[src/rtl/mul_shift_add_ctrl_pkg.sv]
// Shared encodings for the shift-add multiplier: RV32M op codes, FSM states, counter width.
package mul_shift_add_ctrl_pkg;

  localparam int unsigned MulOpW       = 2;
  localparam int unsigned MulBusWidth  = 32;
  localparam int unsigned MulCntWidth  = $clog2(MulBusWidth);

  localparam logic [MulOpW-1:0] MUL_OP_MUL    = 2'b00;
  localparam logic [MulOpW-1:0] MUL_OP_MULH   = 2'b01;
  localparam logic [MulOpW-1:0] MUL_OP_MULHSU = 2'b10;
  localparam logic [MulOpW-1:0] MUL_OP_MULHU  = 2'b11;

  typedef enum logic [2:0] {
    StIdle  = 3'd0,
    StPrep  = 3'd1,
    StIter  = 3'd2,
    StFixup = 3'd3,
    StDone  = 3'd4
  } mul_state_e;

endpackage

[src/rtl/mul_shift_add_ctrl_if.sv]
// Request/response bundle between the EX stage and the multiply unit.
interface mul_shift_add_ctrl_if
  import mul_shift_add_ctrl_pkg::*;
#(
  parameter int unsigned BUS_WIDTH = 32
);
  logic                 i_start;
  logic [MulOpW-1:0]    i_mul_op;
  logic [BUS_WIDTH-1:0] i_op_a;
  logic [BUS_WIDTH-1:0] i_op_b;
  logic                 o_busy;
  logic                 o_done;
  logic [BUS_WIDTH-1:0] o_result;

  modport master (
    output i_start, i_mul_op, i_op_a, i_op_b,
    input  o_busy, o_done, o_result
  );

  modport slave (
    input  i_start, i_mul_op, i_op_a, i_op_b,
    output o_busy, o_done, o_result
  );
endinterface

[src/rtl/mul_shift_add_ctrl_adder.sv]
// Plain BUS_WIDTH adder shared with the ALU; overflow flag reports signed overflow.
module mul_shift_add_ctrl_adder #(
  parameter int unsigned BUS_WIDTH = 32
) (
  input  logic [BUS_WIDTH-1:0] i_x,
  input  logic [BUS_WIDTH-1:0] i_y,
  output logic [BUS_WIDTH-1:0] o_sum,
  output logic                 o_overflow_flag
);

  always_comb begin
    o_sum           = i_x + i_y;
    o_overflow_flag = (i_x[BUS_WIDTH-1] == i_y[BUS_WIDTH-1]) &&
                      (o_sum[BUS_WIDTH-1] != i_x[BUS_WIDTH-1]);
  end

endmodule

[src/rtl/mul_shift_add_ctrl.sv]
// Multi-cycle RV32M multiplier: magnitudes are multiplied by W shift-add steps on the shared
// adder, then the 2W-bit product is negated if the operand signs differ.
module mul_shift_add_ctrl
  import mul_shift_add_ctrl_pkg::*;
#(
  parameter int unsigned BUS_WIDTH = 32
) (
  input  logic                 i_clk,
  input  logic                 i_rst,
  mul_shift_add_ctrl_if.slave  bus
);

  localparam int unsigned CntW  = $clog2(BUS_WIDTH);
  localparam int unsigned ProdW = 2 * BUS_WIDTH;
  localparam logic [CntW-1:0] CntLast = CntW'(BUS_WIDTH - 1);

  mul_state_e           r_state;
  logic [MulOpW-1:0]    r_op;
  logic [BUS_WIDTH-1:0] r_a;
  logic [BUS_WIDTH-1:0] r_hi;
  logic [BUS_WIDTH-1:0] r_lo;
  logic                 r_neg;
  logic [CntW-1:0]      r_cnt;
  logic [BUS_WIDTH-1:0] r_result;

  logic                 w_a_signed;
  logic                 w_b_signed;
  logic [BUS_WIDTH-1:0] w_mag_a;
  logic [BUS_WIDTH-1:0] w_mag_b;
  logic                 w_neg;
  logic [BUS_WIDTH-1:0] w_sum;
  logic                 w_unused_ovf;
  logic                 w_carry;
  logic [BUS_WIDTH:0]   w_step;
  logic [ProdW-1:0]     w_fix;

  mul_shift_add_ctrl_adder #(
    .BUS_WIDTH(BUS_WIDTH)
  ) u_adder (
    .i_x             (r_hi),
    .i_y             (r_a),
    .o_sum           (w_sum),
    .o_overflow_flag (w_unused_ovf)
  );

  always_comb begin
    w_a_signed = (r_op == MUL_OP_MULH) || (r_op == MUL_OP_MULHSU);
    w_b_signed = (r_op == MUL_OP_MULH);
    // Two's-complement negate of INT_MIN yields 2^(W-1), which is the correct unsigned magnitude
    w_mag_a    = (w_a_signed && r_a[BUS_WIDTH-1]) ? (~r_a + BUS_WIDTH'(1)) : r_a;
    w_mag_b    = (w_b_signed && r_lo[BUS_WIDTH-1]) ? (~r_lo + BUS_WIDTH'(1)) : r_lo;
    w_neg      = (w_a_signed && r_a[BUS_WIDTH-1]) ^ (w_b_signed && r_lo[BUS_WIDTH-1]);
    w_carry    = (r_hi[BUS_WIDTH-1] & r_a[BUS_WIDTH-1]) |
                 ((r_hi[BUS_WIDTH-1] | r_a[BUS_WIDTH-1]) & ~w_sum[BUS_WIDTH-1]);
    w_step     = r_lo[0] ? {w_carry, w_sum} : {1'b0, r_hi};
    w_fix      = r_neg ? (~{r_hi, r_lo} + ProdW'(1)) : {r_hi, r_lo};
  end

  always_ff @(posedge i_clk or posedge i_rst) begin
    if (i_rst) begin
      r_state  <= StIdle;
      r_op     <= '0;
      r_a      <= '0;
      r_hi     <= '0;
      r_lo     <= '0;
      r_neg    <= 1'b0;
      r_cnt    <= '0;
      r_result <= '0;
    end else begin
      unique case (r_state)
        StIdle, StDone: begin
          if (bus.i_start) begin
            r_op    <= bus.i_mul_op;
            r_a     <= bus.i_op_a;
            r_lo    <= bus.i_op_b;
            r_state <= StPrep;
          end else begin
            r_state <= StIdle;
          end
        end
        StPrep: begin
          r_a     <= w_mag_a;
          r_lo    <= w_mag_b;
          r_hi    <= '0;
          r_neg   <= w_neg;
          r_cnt   <= '0;
          r_state <= StIter;
        end
        StIter: begin
          r_hi  <= w_step[BUS_WIDTH:1];
          r_lo  <= {w_step[0], r_lo[BUS_WIDTH-1:1]};
          r_cnt <= r_cnt + CntW'(1);
          if (r_cnt == CntLast) begin
            r_state <= StFixup;
          end
        end
        StFixup: begin
          {r_hi, r_lo} <= w_fix;
          r_result     <= (r_op == MUL_OP_MUL) ? w_fix[BUS_WIDTH-1:0] : w_fix[ProdW-1:BUS_WIDTH];
          r_state      <= StDone;
        end
        default: r_state <= StIdle;
      endcase
    end
  end

  always_comb begin
    bus.o_busy   = (r_state == StPrep) || (r_state == StIter) || (r_state == StFixup);
    bus.o_done   = (r_state == StDone);
    bus.o_result = r_result;
  end

endmodule

[src/flat_wrapper.sv]
// flat-port wrapper written by rule: the top's interface ports become plain ports
module mul_shift_add_ctrl_flat import mul_shift_add_ctrl_pkg::*;
#(
  parameter int unsigned BUS_WIDTH = 32
)
  (i_clk, i_rst, bus_i_start, bus_i_mul_op, bus_i_op_a, bus_i_op_b, bus_o_busy, bus_o_done, bus_o_result);
  mul_shift_add_ctrl_if #(.BUS_WIDTH(BUS_WIDTH)) bus_i ();
  input  logic i_clk;
  input  logic i_rst;
  input wire logic [$bits(bus_i.i_start)-1:0] bus_i_start;
  input wire logic [$bits(bus_i.i_mul_op)-1:0] bus_i_mul_op;
  input wire logic [$bits(bus_i.i_op_a)-1:0] bus_i_op_a;
  input wire logic [$bits(bus_i.i_op_b)-1:0] bus_i_op_b;
  output wire logic [$bits(bus_i.o_busy)-1:0] bus_o_busy;
  output wire logic [$bits(bus_i.o_done)-1:0] bus_o_done;
  output wire logic [$bits(bus_i.o_result)-1:0] bus_o_result;
  assign bus_i.i_start = bus_i_start;
  assign bus_i.i_mul_op = bus_i_mul_op;
  assign bus_i.i_op_a = bus_i_op_a;
  assign bus_i.i_op_b = bus_i_op_b;
  assign bus_o_busy = bus_i.o_busy;
  assign bus_o_done = bus_i.o_done;
  assign bus_o_result = bus_i.o_result;
  mul_shift_add_ctrl #(.BUS_WIDTH(BUS_WIDTH)) u_core (.i_clk(i_clk), .i_rst(i_rst), .bus(bus_i));
endmodule
[config.mk]
export PLATFORM = asap7
export DESIGN_NAME = mul_shift_add_ctrl_flat
export DESIGN_NICKNAME = d
export VERILOG_FILES = /design/src/rtl/mul_shift_add_ctrl_pkg.sv /design/src/rtl/mul_shift_add_ctrl_if.sv /design/src/rtl/mul_shift_add_ctrl_adder.sv /design/src/rtl/mul_shift_add_ctrl.sv /design/src/flat_wrapper.sv
export SDC_FILE = /design/constraint.sdc
export NUM_CORES = 1
export LEC_CHECK = 0
export ABC_CLOCK_PERIOD_IN_PS = 426
export BUFFER_PORTS_ARGS = -buffer_cell BUFx2_ASAP7_75t_R
export CORE_MARGIN = 1
export CORE_UTILIZATION = 54
export CORNER = BC
export DETAILED_ROUTE_END_ITERATION = 8
export GPL_ROUTABILITY_DRIVEN = 0
export HOLD_SLACK_MARGIN = 3.0
export PLACE_DENSITY = 0.74
export SETUP_SLACK_MARGIN = 2.0
export SYNTH_ARGS = -nofsm -noshare
export SYNTH_HDL_FRONTEND = slang
export SYNTH_HIERARCHICAL = 1
export SYNTH_MINIMUM_KEEP_SIZE = 0
export SYNTH_SLANG_ARGS = --single-unit
export TNS_END_PERCENT = 10
[constraint.sdc]
# times in ps, capacitances in fF
create_clock -name i_clk -period 426 [get_ports i_clk]
set_clock_uncertainty 15 [all_clocks]
set_input_delay 21.3 -clock i_clk [delete_from_list [all_inputs] [get_ports i_clk]]
set_output_delay 21.3 -clock i_clk [all_outputs]
set_load 2 [all_outputs]
[asap7_excerpts/config.mk]
# From asap7/config.mk (excerpt)
# The design's config.mk overrides what is set with ?=.
export DONT_USE_CELLS          = *x1p*_ASAP7* *xp*_ASAP7*
export DONT_USE_CELLS          += SDF* ICG*
export PLACE_DENSITY ?= 0.60
export MIN_ROUTING_LAYER       ?= M2
export MIN_CLK_ROUTING_LAYER   ?= M4
export MAX_ROUTING_LAYER       ?= M7
[asap7_excerpts/tech.lef]
# From asap7/lef/asap7_tech_1x_201209.lef (excerpt)
LAYER M2
  TYPE ROUTING ;
  DIRECTION HORIZONTAL ;
  WIDTH 0.018 ;
  PITCH 0.045 0.036 ;
END M2
LAYER M3
  TYPE ROUTING ;
  DIRECTION VERTICAL ;
  PITCH 0.036 ;
  WIDTH 0.018 ;
END M3
LAYER M4
  TYPE ROUTING ;
  DIRECTION HORIZONTAL ;
  PITCH 0.048 ;
  WIDTH 0.024 ;
END M4
LAYER M5
  TYPE ROUTING ;
  DIRECTION VERTICAL ;
  PITCH 0.048 ;
  WIDTH 0.024 ;
END M5
LAYER M6
  TYPE ROUTING ;
  DIRECTION HORIZONTAL ;
  PITCH 0.064 ;
  WIDTH 0.032 ;
END M6
LAYER M7
  TYPE ROUTING ;
  DIRECTION VERTICAL ;
  PITCH 0.064 ;
  WIDTH 0.032 ;
  TYPE ROUTING ;
  DIRECTION VERTICAL ;
END M7
# From asap7/lef/asap7sc7p5t_28_R_1x_220121a.lef (excerpt)
SITE asap7sc7p5t
  CLASS CORE ;
  SIZE 0.054 BY 0.270 ;
END asap7sc7p5t
[asap7_excerpts/setRC.tcl]
# From asap7/setRC.tcl (excerpt)
# Resistance in kohm and capacitance in fF, per um of wire. Final timing uses extracted values instead.
set_layer_rc -layer M2 -resistance 4.62311E-02 -capacitance 1.84542E-01
set_layer_rc -layer M3 -resistance 3.63251E-02 -capacitance 1.53955E-01
set_layer_rc -layer M4 -resistance 2.03083E-02 -capacitance 1.89434E-01
set_layer_rc -layer M5 -resistance 1.93005E-02 -capacitance 1.71593E-01
set_layer_rc -layer M6 -resistance 1.18619E-02 -capacitance 1.76146E-01
set_layer_rc -layer M7 -resistance 1.25311E-02 -capacitance 1.47030E-01
set_wire_rc -signal -resistance 3.23151E-02 -capacitance 1.73323E-01
set_wire_rc -clock -resistance 5.13971E-02 -capacitance 1.44549E-01
[asap7_excerpts/cells.lib]
/* An excerpt, not the whole library; the values are those that the flow read. It holds, for a
   selection of cell families, the type with the most instances after synthesis of run 1. Some cells
   of the worst setup path after synthesis of run 1 are included. Delay tables are given for some
   arcs of that path. Where several tables fit an arc's edges, the slowest sets its delay; tables
   that set no delay on this path are left out. Further tables are examples, with their first few
   index points only. All files have the units and conditions of the first. Other cells, attributes
   and tables are omitted. */
/* asap7/lib/NLDM/asap7sc7p5t_AO_RVT_FF_nldm_211120.lib.gz */
library (asap7sc7p5t_AO_RVT_FF_nldm_211120) {
  delay_model : table_lookup;
  capacitive_load_unit (1,ff);
  leakage_power_unit : "1pW";
  time_unit : "1ps";
  voltage_unit : "1V";
  input_threshold_pct_fall : 50;
  input_threshold_pct_rise : 50;
  nom_temperature : 0;
  nom_voltage : 0.77;
  output_threshold_pct_fall : 50;
  output_threshold_pct_rise : 50;
  slew_lower_threshold_pct_fall : 10;
  slew_lower_threshold_pct_rise : 10;
  slew_upper_threshold_pct_fall : 90;
  slew_upper_threshold_pct_rise : 90;
  operating_conditions (PVT_0P77V_0C) {
    process : 1;
    temperature : 0;
    voltage : 0.77;
  }
  lu_table_template (delay_template_7x7_x1) {
    variable_1 : input_net_transition;
    variable_2 : total_output_net_capacitance;
  }
  cell (AO21x1_ASAP7_75t_R) {
    area : 0.08748;
    leakage_power () {
      value : 82.0151;
    }
    pin (Y) {
      direction : output;
      function : "(A1 * A2) + (B)";
    }
    pin (A1) {
      direction : input;
      capacitance : 0.620008;
    }
    pin (A2) {
      direction : input;
      capacitance : 0.634173;
    }
    pin (B) {
      direction : input;
      capacitance : 0.634463;
    }
  }
  cell (AOI22x1_ASAP7_75t_R) {
    area : 0.1458;
    pin (Y) {
      direction : output;
      function : "(!A1 * !B1) + (!A1 * !B2) + (!A2 * !B1) + (!A2 * !B2)";
      timing () {
        related_pin : "B1";
        timing_sense : negative_unate;
        timing_type : combinational;
        when : "(!A1 * A2 * B2)";
        cell_rise (delay_template_7x7_x1) {
          index_1 ("5, 10, 20, 40, 80, 160, 320");
          index_2 ("0.72, 1.44, 2.88, 5.76, 11.52, 23.04, 46.08");
          values ( \
            "9.34232, 11.2018, 14.8912, 22.2133, 36.8009, 65.9576, 124.232", \
            "10.5773, 12.4419, 16.1565, 23.4843, 38.0849, 67.2345, 125.506", \
            "12.6833, 14.7445, 18.5666, 25.919, 40.5605, 69.7444, 128.025", \
            "15.7451, 18.2002, 22.6703, 30.6027, 45.394, 74.5729, 132.813", \
            "20.14, 23.2298, 28.5392, 38.1786, 54.736, 84.2005, 142.739", \
            "26.7339, 30.5944, 37.344, 49.2825, 68.9387, 102.392, 162.352", \
            "37.0937, 41.9994, 50.633, 65.3284, 90.0051, 130.043, 198.994" \
          );
        }
      }
    }
    pin (A1) {
      direction : input;
      capacitance : 1.19891;
    }
    pin (A2) {
      direction : input;
      capacitance : 1.33496;
    }
    pin (B1) {
      direction : input;
      capacitance : 1.10319;
    }
    pin (B2) {
      direction : input;
      capacitance : 1.24856;
    }
  }
}
/* asap7/lib/NLDM/asap7sc7p5t_INVBUF_RVT_FF_nldm_220122.lib.gz */
library (asap7sc7p5t_INVBUF_RVT_FF_nldm_211120) {
  cell (BUFx2_ASAP7_75t_R) {
    area : 0.0729;
    leakage_power () {
      value : 86.9786;
    }
    pin (Y) {
      direction : output;
      function : "A";
    }
    pin (A) {
      direction : input;
      capacitance : 0.577042;
    }
  }
  cell (INVx1_ASAP7_75t_R) {
    area : 0.04374;
    leakage_power () {
      value : 32.6162;
    }
    pin (Y) {
      direction : output;
      function : "!A";
    }
    pin (A) {
      direction : input;
      capacitance : 0.683716;
    }
  }
}
/* asap7/lib/NLDM/asap7sc7p5t_OA_RVT_FF_nldm_211120.lib.gz */
library (asap7sc7p5t_OA_RVT_FF_nldm_211120) {
  lu_table_template (delay_template_7x7_x1) {
    variable_1 : input_net_transition;
    variable_2 : total_output_net_capacitance;
  }
  cell (OA211x2_ASAP7_75t_R) {
    area : 0.11664;
    pin (Y) {
      direction : output;
      function : "(A1 * B * C) + (A2 * B * C)";
      timing () {
        related_pin : "A1";
        timing_sense : positive_unate;
        timing_type : combinational;
        cell_fall (delay_template_7x7_x1) {
          index_1 ("5, 10, 20, 40, 80, 160, 320");
          index_2 ("1.44, 2.88, 5.76, 11.52, 23.04, 46.08, 92.16");
          values ( \
            "22.3442, 25.1284, 29.6738, 37.3822, 51.3795, 78.402, 132.084", \
            "23.382, 26.1797, 30.7215, 38.4405, 52.4282, 79.4527, 133.122", \
            "25.5373, 28.3181, 32.8476, 40.5566, 54.5544, 81.5686, 135.231", \
            "29.6306, 32.4652, 37.0322, 44.7566, 58.7274, 85.7134, 139.375", \
            "35.9326, 38.8888, 43.6299, 51.5342, 65.6721, 92.6947, 146.304", \
            "45.5305, 48.688, 53.6975, 61.8847, 76.2066, 103.418, 157.27", \
            "60.4809, 63.9684, 69.401, 77.8479, 92.7163, 119.754, 173.453" \
          );
        }
      }
    }
    pin (A1) {
      direction : input;
      capacitance : 0.541166;
    }
    pin (A2) {
      direction : input;
      capacitance : 0.570419;
    }
    pin (B) {
      direction : input;
      capacitance : 0.437017;
    }
    pin (C) {
      direction : input;
      capacitance : 0.447261;
    }
  }
}
/* asap7/lib/NLDM/asap7sc7p5t_SIMPLE_RVT_FF_nldm_211120.lib.gz */
library (asap7sc7p5t_SIMPLE_RVT_FF_nldm_250407) {
  lu_table_template (delay_template_7x7) {
    variable_1 : input_net_transition;
    variable_2 : total_output_net_capacitance;
  }
  cell (AND2x2_ASAP7_75t_R) {
    area : 0.08748;
    cell_leakage_power : 91.3895;
    leakage_power () {
      value : 91.3895;
    }
    pin (Y) {
      direction : output;
      function : "(A * B)";
    }
    pin (A) {
      direction : input;
      capacitance : 0.565527;
    }
    pin (B) {
      direction : input;
      capacitance : 0.577011;
    }
  }
  cell (MAJx2_ASAP7_75t_R) {
    area : 0.13122;
    pin (Y) {
      direction : output;
      function : "(A * B) + (A * C) + (B * C)";
      timing () {
        related_pin : "C";
        timing_sense : positive_unate;
        timing_type : combinational;
        when : "(!A * B)";
        cell_fall (delay_template_7x7) {
          index_1 ("5, 10, 20, 40, 80, 160, 320");
          index_2 ("1.44, 2.88, 5.76, 11.52, 23.04, 46.08, 92.16");
          values ( \
            "19.4787, 22.0238, 26.22, 33.548, 47.25, 74.1126, 127.639", \
            "20.8327, 23.3755, 27.5774, 34.9111, 48.6112, 75.4806, 129.027", \
            "23.2751, 25.8125, 30.0167, 37.3536, 51.0621, 77.9285, 131.46", \
            "27.2151, 29.8201, 34.1, 41.498, 55.2253, 82.0925, 135.631", \
            "32.8908, 35.6421, 40.0452, 47.5941, 61.4261, 88.3516, 141.877", \
            "41.1653, 44.1324, 48.7748, 56.5461, 70.5465, 97.4658, 151.056", \
            "53.8078, 57.1327, 62.2559, 70.4565, 84.713, 111.675, 165.274" \
          );
        }
      }
    }
    pin (A) {
      direction : input;
      capacitance : 0.660089;
    }
    pin (B) {
      direction : input;
      capacitance : 1.2507;
    }
    pin (C) {
      direction : input;
      capacitance : 1.07706;
    }
  }
}
/* asap7/lib/NLDM/asap7sc7p5t_SEQ_RVT_FF_nldm_220123.lib */
library (asap7sc7p5t_SEQ_RVT_FF_nldm_220123) {
  power_lut_template (passive_power_template_7x1) {
    variable_1 : input_transition_time;
  }
  cell (DFFASRHQNx1_ASAP7_75t_R) {
    area : 0.37908;
    leakage_power () {
      value : 190.671;
    }
    pin (QN) {
      direction : output;
      function : "IQN";
    }
    pin (CLK) {
      direction : input;
      capacitance : 0.503152;
      internal_power () {
        when : "(!D * !RESETN * !SETN * !QN)";
        rise_power (passive_power_template_7x1) {
          index_1 ("5, 10");
          values ( \
            "0.3345, 0.32966" \
          );
        }
      }
    }
    pin (D) {
      direction : input;
      capacitance : 0.623429;
    }
    pin (RESETN) {
      direction : input;
      capacitance : 0.802909;
    }
    pin (SETN) {
      direction : input;
      capacitance : 1.16446;
    }
    ff (IQN,IQNN) {
      clear : "!SETN";
      clocked_on : "CLK";
      next_state : "!D";
      preset : "!RESETN";
    }
  }
}
# Word-level counts from Yosys, hierarchy flattened
# Cells that the tools add are included.
# op_classes
muxes	14
eq_ne	11
n_addsub	5
n_reduce_logical	15
bitwise	9
# op_table
cell	count
$mux 32	5
$pmux 32 s4	1
$pmux 32 s3	1
$add 32x1->32 const B	2
$add 64x1->64 const B	1
$mux 64	1
$not 32->32	2
$not 64->64	1
$pmux 32 s2	1
$mux 33	1
$add 32x32->32	1
$pmux 3 s4	1
$pmux 5 s2	1
$eq 3x2->1 const B	2
$ne 2x1->1 const B	3
$reduce_and 3->1	2
$add 5x1->5 const B	1
$eq 5x5->1 const B	1
$reduce_bool 2->1	2
$reduce_bool 4->1	1
$eq 3x1->1 const B	1
$eq 3x3->1 const B	1
$logic_not 3->1	1
$logic_or 1x1->1	3
other kinds (14)	17
# totals
input_bits	69
register_bits	139
wordCells	62
output_inout_bits	34

# Longest topological paths before layout
# Gate-level depths: netlist of run 1.
# logic_depth
depth_word	6
mapped_depth	14
ltp_nobuf	14

# Hierarchy
# Netlist of run 1, hierarchy kept.
# modules_own_cells
mod	seq_area_each_um2	instances	cells_each	area_each_um2
mul_shift_add_ctrl	52.692	1	1337	170.790
mul_shift_add_ctrl_adder	0.000	1	297	34.569

# Least setup slack after synthesis of run 1
# OpenSTA, ideal clock, no wires.
# synth_timing
kind	reg-to-reg
startpoint	reg u_core.r_hi[0]
endpoint	reg u_core.r_hi[29]
period_less_slack_ps	336.4
setup_ps	15.6
path_slack_ps	89.6
arrival_time_ps	305.8
required_time_ps	395.4
path_buffers	0
stages_incl_launch_ff	15
path_cell_list	DFFASRHQNx1 > INVx1 > AND2x2 > FAx1 > INVx1 > MAJx2 > OAI21x1 > AOI211x1 > OA211x2 > OA31x2 > XOR2x2 > NAND2x1 > AO21x1 > OA211x2 > AOI22x1
# synth_via
elab_cells_between_ends	6
cone_classes	add/sub (2); mux (3); bitwise (1)
# synth_lines
element	line_no	source
start: declaration	mul_shift_add_ctrl.sv:20	logic [BUS_WIDTH-1:0] r_hi;
start signal: assignment	mul_shift_add_ctrl.sv:90	r_hi <= w_step[BUS_WIDTH:1];
start signal: assignment	mul_shift_add_ctrl.sv:98	{r_hi, r_lo} <= w_fix;
$add 32x32->32	mul_shift_add_ctrl_adder.sv:12	o_sum = i_x + i_y;
via u_core.w_sum[30]	mul_shift_add_ctrl.sv:31	logic [BUS_WIDTH-1:0] w_sum;
$mux 33	mul_shift_add_ctrl.sv:55	w_step = r_lo[0] ? {w_carry, w_sum} : {1'b0, r_hi};
$pmux 32 s3	mul_shift_add_ctrl.sv:70	unique case (r_state)
# The timed path passes the listed nets, and every way through them passes these cells.
# A chain may end at the register's enable or synchronous reset.

# Worst setup path after layout of run 1
# Ends and elaborated chain as after synthesis.

# The excerpt's cells in the synthesized netlist of run 1
# synth_cells_by_type
cell_type	count	area_um2
AO21x1	188	16.446
INVx1	150	6.561
DFFASRHQNx1	139	52.692
AND2x2	131	11.460
BUFx2	105	7.654
OA211x2	31	3.616
MAJx2	25	3.280
AOI22x1	22	3.208
other types (43)	843	100.442
total	1634	205.359

# Slew, load and delay along the worst setup path after synthesis of run 1
# OpenSTA, ideal clock, no wires.
# synth_launch
kind	reg-to-reg
launch_clock_arrival_ps	0.0
# synth_path_arcs
cell_type	pins	edges	input_transition_ps	output_load_fF	arc_delay_ps	out_arrival_ps
DFFASRHQNx1	CLK->QN	rise->rise	0.0	4.62	50.6	50.6
INVx1	A->Y	rise->fall	37.3	3.86	20.9	71.6
AND2x2	A->Y	fall->fall	26.6	1.65	21.9	93.5
FAx1	CI->CON	fall->rise	8.3	1.77	20.0	113.5
INVx1	A->Y	rise->fall	37.6	1.08	10.9	124.4
MAJx2	C->Y	fall->fall	13.5	2.16	23.0	147.3
OAI21x1	A2->Y	fall->rise	11.5	1.56	11.3	158.6
AOI211x1	A2->Y	rise->fall	15.5	2.27	21.0	179.7
OA211x2	A1->Y	fall->fall	30.6	2.07	28.9	208.6
OA31x2	A1->Y	fall->fall	12.8	1.08	18.0	226.6
XOR2x2	B->Y	fall->rise	8.7	1.08	24.3	250.9
NAND2x1	B->Y	rise->fall	8.0	0.63	5.6	256.5
AO21x1	A2->Y	fall->fall	8.5	0.43	13.6	270.1
OA211x2	B->Y	fall->fall	6.3	1.10	25.3	295.4
AOI22x1	B1->Y	fall->rise	10.4	0.62	10.4	305.8
# synth_path_end
arrival_time_ps	305.8
required_time_ps	395.4
path_slack_ps	89.6

==> results of run 1 <==
[report_power, final]
part / leakage [nW] / switching [mW] / internal (mW)
logic: 116 / 2.20 / 2.39
clock network: 4.83 / 0.240 / 0.290
registers: 16.1 / 0.362 / 0.827
total: 137 / 2.80 / 3.51
[path summary, 6_finish.rpt]
kind | startpoint | end | slack [ps] | cells after the start
setup / recovery | u_core/r_hi[0]$_DFFE_PP0P_ | u_core/r_hi[29]$_DFFE_PP0P_ | 57 | 14
hold reg to reg | u_core/bus.o_result[21]$_DFFE_PP0P_ | u_core/bus.o_result[21]$_DFFE_PP0P_ | 25 | 1
hold / removal | bus_i_op_b[3] | u_core/r_lo[3]$_DFFE_PP0P_ | 7 | 6
min in group asynchronous | i_rst | u_core/bus.o_result[2]$_DFFE_PP0P_ | 14 | 7
setup reg to reg | u_core/r_hi[0]$_DFFE_PP0P_ | u_core/r_hi[29]$_DFFE_PP0P_ | 57 | 14
max in group asynchronous | i_rst | u_core/bus.o_result[14]$_DFFE_PP0P_ | 297 | 8
[routing by layer]
layer  up-vias  global-route usage, %  wire length [um]
M1        6702                      -                 -
M2       10200                   35.6              1910
M3        1762                   30.7              2880
M4         171                   4.83               903
M5          11                   2.93               145
M6           0                      0                 9
M7           -                      0                 0
[registers in the layout (all words and copies together), names as in the netlist]
name,count
u_core/bus.o_result,32
u_core/r_a,32
u_core/r_hi,32
u_core/r_lo,32
u_core/r_cnt,5
u_core/r_state,3
u_core/r_op,2
u_core/r_neg,1
[worst reg2reg max path, stage delays in order, from the launching register on]
cell and delay (ps):
DFFASRHQNx1 57, INVx1 25, AND2x2 25, FAx1 22, INVx1 12, MAJx2 24
OAI21x1 13, AOI211x1 26, OA211x2 32, OA31x2 19, XOR2x2 25, NAND2x1 6
AO21x1 18, OA211x2 26, AOI22x1 11
[timing repair]
item	4_1_cts	5_1_grt
hold buffers	267	2
hold endpoints to repair	122	2
gates resized for setup	0	0
[metrics by stage]
step	setup slack, ps	instance area (um^2)	power [mW]	std cells
5_1_grt	47.3	241	6.48	2220
3_3_place_gp	70.7	216	5.40	1919
3_5_place_dp	64.6	216	5.44	1919
4_1_cts	59.5	241	6.23	2218
2_1_floorplan	89.6	211	4.96	1769
6_report	56.8	241	6.31	2220
[layout make-up]
cell class | instances | area, um^2 | share of cell area, %
inverter | 151 | 6.68 | 2.77
timing repair buffer | 396 | 29.5 | 12.2
tie | 139 | 6.08 | 2.52
sequential | 139 | 52.7 | 21.8
multi-input combinational | 1221 | 136 | 56.5
clock buffer | 20 | 4.07 | 1.69
tap | 142 | 4.14 | 1.72
clock inverter | 12 | 1.81 | 0.749
==> results.json, run 1 <==
{
  "post-route-util_pct": 64.8,
  "fmax_mhz": 2710,
  "cts_max_level": 4,
  "numPortBuffers": 102,
  "cts_inserted_buffers": 17,
  "grt_max_degree": 69,
  "cp_top_family": "compound AO/OA/AOI/OAI gates",
  "cp_slowest_cell": "DFFASRHQNx1",
  "die_h_um": 21.5,
  "initial_core_util_pct": 55.0,
  "drv_slew": 0,
  "clkLatencyLatePin_ps": 68,
  "hp-class": "input port to register",
  "power.density_nw_per_um2": 26100,
  "path_cells": "INVx1 -> AND2x2 -> FAx1 -> INVx1 -> MAJx2 -> OAI21x1 -> AOI211x1 -> OA211x2 -> OA31x2 -> XOR2x2 -> NAND2x1 -> AO21x1 -> OA211x2 -> AOI22x1",
  "chipWidth_um": 21.5,
  "syn2layout_area_growth_pct": 17.7,
  "tightestPinTransition_ps": 175,
  "first_iter_violations": 571,
  "rsz0062_at_grt": "no",
  "ir_drop_v": 0.00650,
  "numClockSinks": 139,
  "drive_gt1_share_pct": 42.0,
  "post-cts-setup-buffers": 0,
  "grt_pass1_vias": 16500,
  "root_buffer": "BUFx4",
  "max_slew_margin_pct": 45.4,
  "required_ps": 461,
  "layout_common_cells": "371 x BUFx2, 188 x AO21x1, 147 x INVx1",
  "cts_tree": "done",
  "synth.avg_cell_area_um2": 0.126,
  "setup_tns_ps": 0,
  "syn_area_um2": 205,
  "crit_fanout": 7,
  "path_clk_slew_ps": 15,
  "max-cap-violations": 0,
  "critical_path_class": "register to register",
  "setup_viol": 0,
  "hold_viol_final": 0,
  "fin_hold_ws_ps": 6.74,
  "netlist_instances": 1631,
  "grt_pass1_wl_um": 8850,
  "ios": 103,
  "cts.path.max_buffers": 2,
  "grt.total_usage_pct": 15.2,
  "arrival_ps": 404,
  "vias_per_cell": 8.47,
  "overflow": 0,
  "crit_buf_inv": 2,
  "status": "finished clean",
  "n_antenna_cell": 0,
  "wirelength_um": 5840,
  "post-dp-hpwl_um": 4170,
  "power.leakage_nw": 137,
  "row_count": 71,
  "drtAntennaViolNets": 0,
  "firstDrtPassIters": 4,
  "mostFrequentLayoutCell": "BUFx2",
  "dieArea_um2": 462,
  "ys_warn_count": 34,
  "fillCellCount": 1983,
  "vias": 18800,
  "end_kind": "register",
  "startpoint_type": "register",
  "period_needed_ps": 369,
  "post_drt_wl_per_cell_um": 2.63,
  "finalCritPeriodShare_pct": 86.7,
  "core-area_um2": 373,
  "drcViolationCount": 0,
  "nets": 2135,
  "cp_slowest_stage_delay_ps": 57
}
Power figures use the tool's default switching activity.
==> inputs of run 2 (changes only) <==
--- a/config.mk
+++ b/config.mk
@@ -5,11 +5,12 @@
 export SDC_FILE = /design/constraint.sdc
 export NUM_CORES = 1
 export LEC_CHECK = 0
-export ABC_CLOCK_PERIOD_IN_PS = 426
+export ABC_CLOCK_PERIOD_IN_PS = 387
 export BUFFER_PORTS_ARGS = -buffer_cell BUFx2_ASAP7_75t_R
 export CORE_MARGIN = 1
 export CORE_UTILIZATION = 54
 export CORNER = BC
+export CTS_BUF_LIST = BUFx4_ASAP7_75t_R BUFx8_ASAP7_75t_R
 export DETAILED_ROUTE_END_ITERATION = 8
 export GPL_ROUTABILITY_DRIVEN = 0
 export HOLD_SLACK_MARGIN = 3.0
==> constraint.sdc (replaced) <==
# times in ps, capacitances in fF
create_clock -name i_clk -period 387 [get_ports i_clk]
set_clock_uncertainty 15 [all_clocks]
set_input_delay 19.35 -clock i_clk [delete_from_list [all_inputs] [get_ports i_clk]]
set_output_delay 19.35 -clock i_clk [all_outputs]
set_load 2 [all_outputs]
==> results.json, run 2 (same netlist as run 1, synthesis figures left out) <==
{
  "finalCritPeriodShare_pct": 93.0,
  "path_cells": "BUFx3 -> OR3x2 -> BUFx6f -> OR3x1 -> OA211x2 -> OAI22x1 -> BUFx2",
  "ios": 103,
  "syn2layout_area_growth_pct": 17.2,
  "fmax_mhz": 2780,
  "status": "finished clean",
  "drtAntennaViolNets": 0,
  "cts_tree": "done",
  "wl_m4_um": 913,
  "nets": 2132,
  "chipWidth_um": 21.5,
  "overflow": 0,
  "end_kind": "register",
  "setup_viol": 0,
  "hold_viol_final": 0,
  "dpl-instance-area_um2": 217,
  "firstDrtPassIters": 4,
  "power.density_nw_per_um2": 28500,
  "clkLatencyLatePin_ps": 65,
  "cts.path.max_buffers": 2,
  "cts_hold_buf": 248,
  "n_antenna_cell": 0,
  "dieArea_um2": 462,
  "crit_buf_inv": 3,
  "startpoint_type": "register",
  "design_area_um2": 240,
  "grt_pass1_wl_um": 8830,
  "arrival_ps": 393,
  "fillCellCount": 1964,
  "numPortBuffers": 102,
  "vias": 18900,
  "post-dp-hpwl_um": 4260,
  "rsz0062_at_grt": "no",
  "first_iter_violations": 641,
  "core-area_um2": 373,
  "drv_slew": 0,
  "grt_max_degree": 75,
  "power.leakage_nw": 137,
  "path_clk_slew_ps": 15,
  "ctsResizeCount": 0,
  "cp_slowest_cell": "DFFASRHQNx1",
  "required_ps": 420,
  "fin_ws_ps": 27.0,
  "wirelength_um": 5860,
  "mostFrequentLayoutCell": "BUFx2",
  "pre_cts_slack_ps": 43.1,
  "cts_inserted_buffers": 17,
  "cp_top_family": "simple AND/OR/NAND/NOR gates",
  "cp_slowest_stage_delay_ps": 70,
  "drive_gt1_share_pct": 41.9,
  "grt_pass1_vias": 16500,
  "grt.total_usage_pct": 15.1,
  "crit_fanout": 61,
  "post-cts-setup-buffers": 0,
  "critical_path_class": "register to register",
  "post-route-util_pct": 64.5,
  "layout_common_cells": "353 x BUFx2, 188 x AO21x1, 147 x INVx1",
  "hp-class": "input port to register",
  "row_count": 71,
  "vias_per_cell": 8.51,
  "cts_max_level": 4,
  "drcViolationCount": 0,
  "m2Wirelength_um": 1930,
  "tightestPinTransition_ps": 239,
  "numClockSinks": 139,
  "die_h_um": 21.5,
  "wl_m3_um": 2860,
  "max_slew_margin_pct": 25.4,
  "initial_core_util_pct": 55.0,
  "rrSetupSlack_ps": 27,
  "ir_drop_v": 0.00928,
  "period_needed_ps": 360,
  "max-cap-violations": 0,
  "root_buffer": "BUFx4",
  "post_drt_wl_per_cell_um": 2.64,
  "setup_tns_ps": 0
}
-- run 2: cell types whose count changed in the layout (fill, tap and decap cells not counted), moves of 3 or more --
cell    change
BUFx10     -16
BUFx12      -3
BUFx2      -18
BUFx3      +12
BUFx6f      +3
BUFx8      +18
-- run 2: worst paths after layout --
path	startpoint	to	depth (start not counted)
min in group asynchronous	i_rst	u_core/r_a[23]$_DFFE_PP0P_	5
worst min-delay path	bus_i_op_a[11]	u_core/r_a[11]$_DFFE_PP0P_	7
worst max register to register	u_core/r_state[0]$_DFFE_PP0P_	u_core/r_lo[28]$_DFFE_PP0P_	7
max in group asynchronous	i_rst	u_core/r_lo[16]$_DFFE_PP0P_	6
worst max-delay path	u_core/r_state[0]$_DFFE_PP0P_	u_core/r_lo[28]$_DFFE_PP0P_	7
worst min register to register	u_core/bus.o_result[21]$_DFFE_PP0P_	u_core/bus.o_result[21]$_DFFE_PP0P_	1
-- run 2: tightest hold or removal path, cell delays in order --
cell,delay (ps)
BUFx2,10
BUFx2,13
BUFx2,14
OAI21x1,8
BUFx2,12
AOI22x1,6
BUFx2,13
-- run 2: per-layer routing --
metal  GRT usage, %  share of wire, %  vias up
M3             30.5                49     1691
M2             35.3                33    10300
M6            0.571              0.14        0
M5             3.10               2.6        4
M1                -                 -     6698
M7                0                 0        -
M4             4.50                16      145
-- run 2: cell type report --
| cell class | instances | area [um^2] | area share, % |
|---|---|---|---|
| clock buffer | 19 | 3.25 | 1.35 |
| multi-input combinational | 1221 | 136 | 56.8 |
| tap | 142 | 4.14 | 1.72 |
| clock inverter | 13 | 1.33 | 0.552 |
| timing repair buffer | 393 | 29.7 | 12.4 |
| sequential | 139 | 52.7 | 21.9 |
| inverter | 151 | 6.68 | 2.78 |
| tie | 139 | 6.08 | 2.53 |
-- run 2: through the flow --
stage | hold slack [ps] | instances | total power [mW]
final | 6.73 | 2217 | 6.86
after global routing | 3.02 | 2217 | 7.04
after CTS | 3.09 | 2214 | 6.76
after detailed placement | 19.6 | 1934 | 6.03
after global placement | 19.4 | 1934 | 5.98
after floorplan | 7.19 | 1769 | 5.46
-- run 2: power breakdown --
part,total [mW],internal (mW),switching [mW],leakage [nW]
Clock,0.481,0.238,0.243,3.64
Combinational,5.11,2.64,2.47,117
Sequential,1.27,0.910,0.356,16.1
==> inputs of run 3 (changes only) <==
--- a/config.mk
+++ b/config.mk
@@ -15,6 +15,7 @@
 export GPL_ROUTABILITY_DRIVEN = 0
 export HOLD_SLACK_MARGIN = 3.0
 export PLACE_DENSITY = 0.74
+export REMOVE_ABC_BUFFERS = 1
 export SETUP_SLACK_MARGIN = 2.0
 export SYNTH_ARGS = -nofsm -noshare
 export SYNTH_HDL_FRONTEND = slang
==> results.json, run 3 (same netlist as run 1, synthesis figures left out) <==
{
  "ir_drop_v": 0.00856,
  "row_count": 71,
  "wirelength_um": 5790,
  "fillCellCount": 1968,
  "max_slew_margin_pct": 41.3,
  "firstDrtPassIters": 4,
  "syn2layout_area_growth_pct": 17.5,
  "critical_path_class": "register to register",
  "overflow": 0,
  "mostFrequentLayoutCell": "BUFx2",
  "path_clk_slew_ps": 14,
  "dieArea_um2": 462,
  "drtAntennaViolNets": 0,
  "status": "finished clean",
  "cts_inserted_buffers": 17,
  "startpoint_type": "register",
  "power.leakage_nw": 137,
  "numClockSinks": 139,
  "vias_per_cell": 8.46,
  "rr_worst_depth": 12,
  "grt_pass1_wl_um": 8820,
  "numPortBuffers": 102,
  "layout_common_cells": "362 x BUFx2, 188 x AO21x1, 147 x INVx1",
  "cts_tree": "done",
  "tightestPinTransition_ps": 188,
  "cts.path.max_buffers": 2,
  "max-cap-violations": 0,
  "crit_fanout": 11,
  "nets": 2144,
  "post-dp-hpwl_um": 4160,
  "design_area_um2": 241,
  "vias": 18800,
  "post-place-cells": 1937,
  "root_buffer": "BUFx4",
  "required_ps": 416,
  "ios": 103,
  "dpl-instance-area_um2": 217,
  "hold_viol_final": 0,
  "first_iter_violations": 604,
  "setup_viol": 0,
  "grt_max_degree": 62,
  "cts_max_level": 4,
  "n_antenna_cell": 0,
  "drcViolationCount": 0,
  "drv_slew": 0,
  "post-cts-setup-buffers": 0,
  "chipWidth_um": 21.5,
  "fin_cells": 2228,
  "hp-class": "input port to register",
  "core-area_um2": 373,
  "min_path_cells": 6,
  "initial_core_util_pct": 55.0,
  "power.density_nw_per_um2": 28400,
  "rsz0062_at_grt": "no",
  "clkLatencyLatePin_ps": 63,
  "drive_gt1_share_pct": 42.2,
  "grt_pass1_vias": 16600,
  "fmax_mhz": 2840,
  "end_kind": "register",
  "die_h_um": 21.5,
  "grt.total_usage_pct": 15.0,
  "period_needed_ps": 352,
  "finalCritPeriodShare_pct": 90.9,
  "post_drt_wl_per_cell_um": 2.60,
  "arrival_ps": 381
}
==> run 3: changes by cell type in the layout (fill, tap and decap cells not counted), sizes merged <==
cell / change
INV: -3
BUF: +14
==> run 3: timing repair <==
| action | 4_1_cts | 5_1_grt |
|---|---|---|
| gates resized for setup | 0 | 0 |
| setup endpoints to repair | 0 | 0 |
| hold buffers | 260 | 0 |
| endpoints found under the hold margin | 124 | 0 |
==> run 3: per-layer routing <==
| layer | routed length, um | GRT usage [%] |
|---|---|---|
| M4 | 906 | 4.93 |
| M6 | 3 | 0.122 |
| M3 | 2800 | 30.0 |
| M7 | 0 | 0.0122 |
| M5 | 164 | 3.50 |
| M2 | 1920 | 34.9 |
==> run 3: worst max-delay path, cell delays in order, from the launching register on <==
cell	delay, ps
DFFASRHQNx1	55
INVx1	38
XOR2x2	39
AND2x2	22
AO21x1	16
AO21x1	18
OA211x2	23
OA31x2	23
XOR2x2	25
NAND2x1	6
AO21x1	15
OA211x2	26
AOI22x1	11
==> run 3: through the flow <==
step	TNS [ps]	utilization [%]	total power, mW	setup WS (ps)	hold WS (ps)
after floorplan	-14125	-	5.52	-218	7.19
after global placement	0	58.3	5.96	48.3	19.2
after detailed placement	0	58.3	6.01	44.3	19.3
after CTS	0	64.6	6.75	38.1	3.43
after global routing	0	64.6	7.02	27.0	3.29
final	0	64.6	6.84	35.0	6.49
==> run 3: report_power, final <==
part | internal, mW | leakage, nW | total, mW | switching, mW
clock | 0.249 | 3.61 | 0.480 | 0.231
combinational | 2.64 | 117 | 5.09 | 2.45
sequential | 0.910 | 16.1 | 1.27 | 0.356
total | 3.79 | 137 | 6.84 | 3.04
==> run 3: final timing paths <==
check	startpoint	to	slack, ps
setup / recovery	u_core/r_hi[8]$_DFFE_PP0P_	u_core/r_hi[29]$_DFFE_PP0P_	35
hold / removal	bus_i_op_a[23]	u_core/r_a[23]$_DFFE_PP0P_	6
setup reg to reg	u_core/r_hi[8]$_DFFE_PP0P_	u_core/r_hi[29]$_DFFE_PP0P_	35
hold reg to reg	u_core/bus.o_result[21]$_DFFE_PP0P_	u_core/bus.o_result[21]$_DFFE_PP0P_	25
max in group asynchronous	i_rst	u_core/bus.o_result[21]$_DFFE_PP0P_	252
min in group asynchronous	i_rst	u_core/r_hi[21]$_DFFE_PP0P_	10
==> run 3: cell type report <==
type | count | area (um^2) | share of cell area (%)
flip-flops and latches | 139 | 52.7 | 21.9
clock inverters | 10 | 1.01 | 0.418
clock buffers | 21 | 3.53 | 1.47
inverters | 151 | 6.68 | 2.77
repair buffers | 405 | 30.4 | 12.6
well taps | 142 | 4.14 | 1.72
tie cells | 139 | 6.08 | 2.52
multi-input cells | 1221 | 136 | 56.6
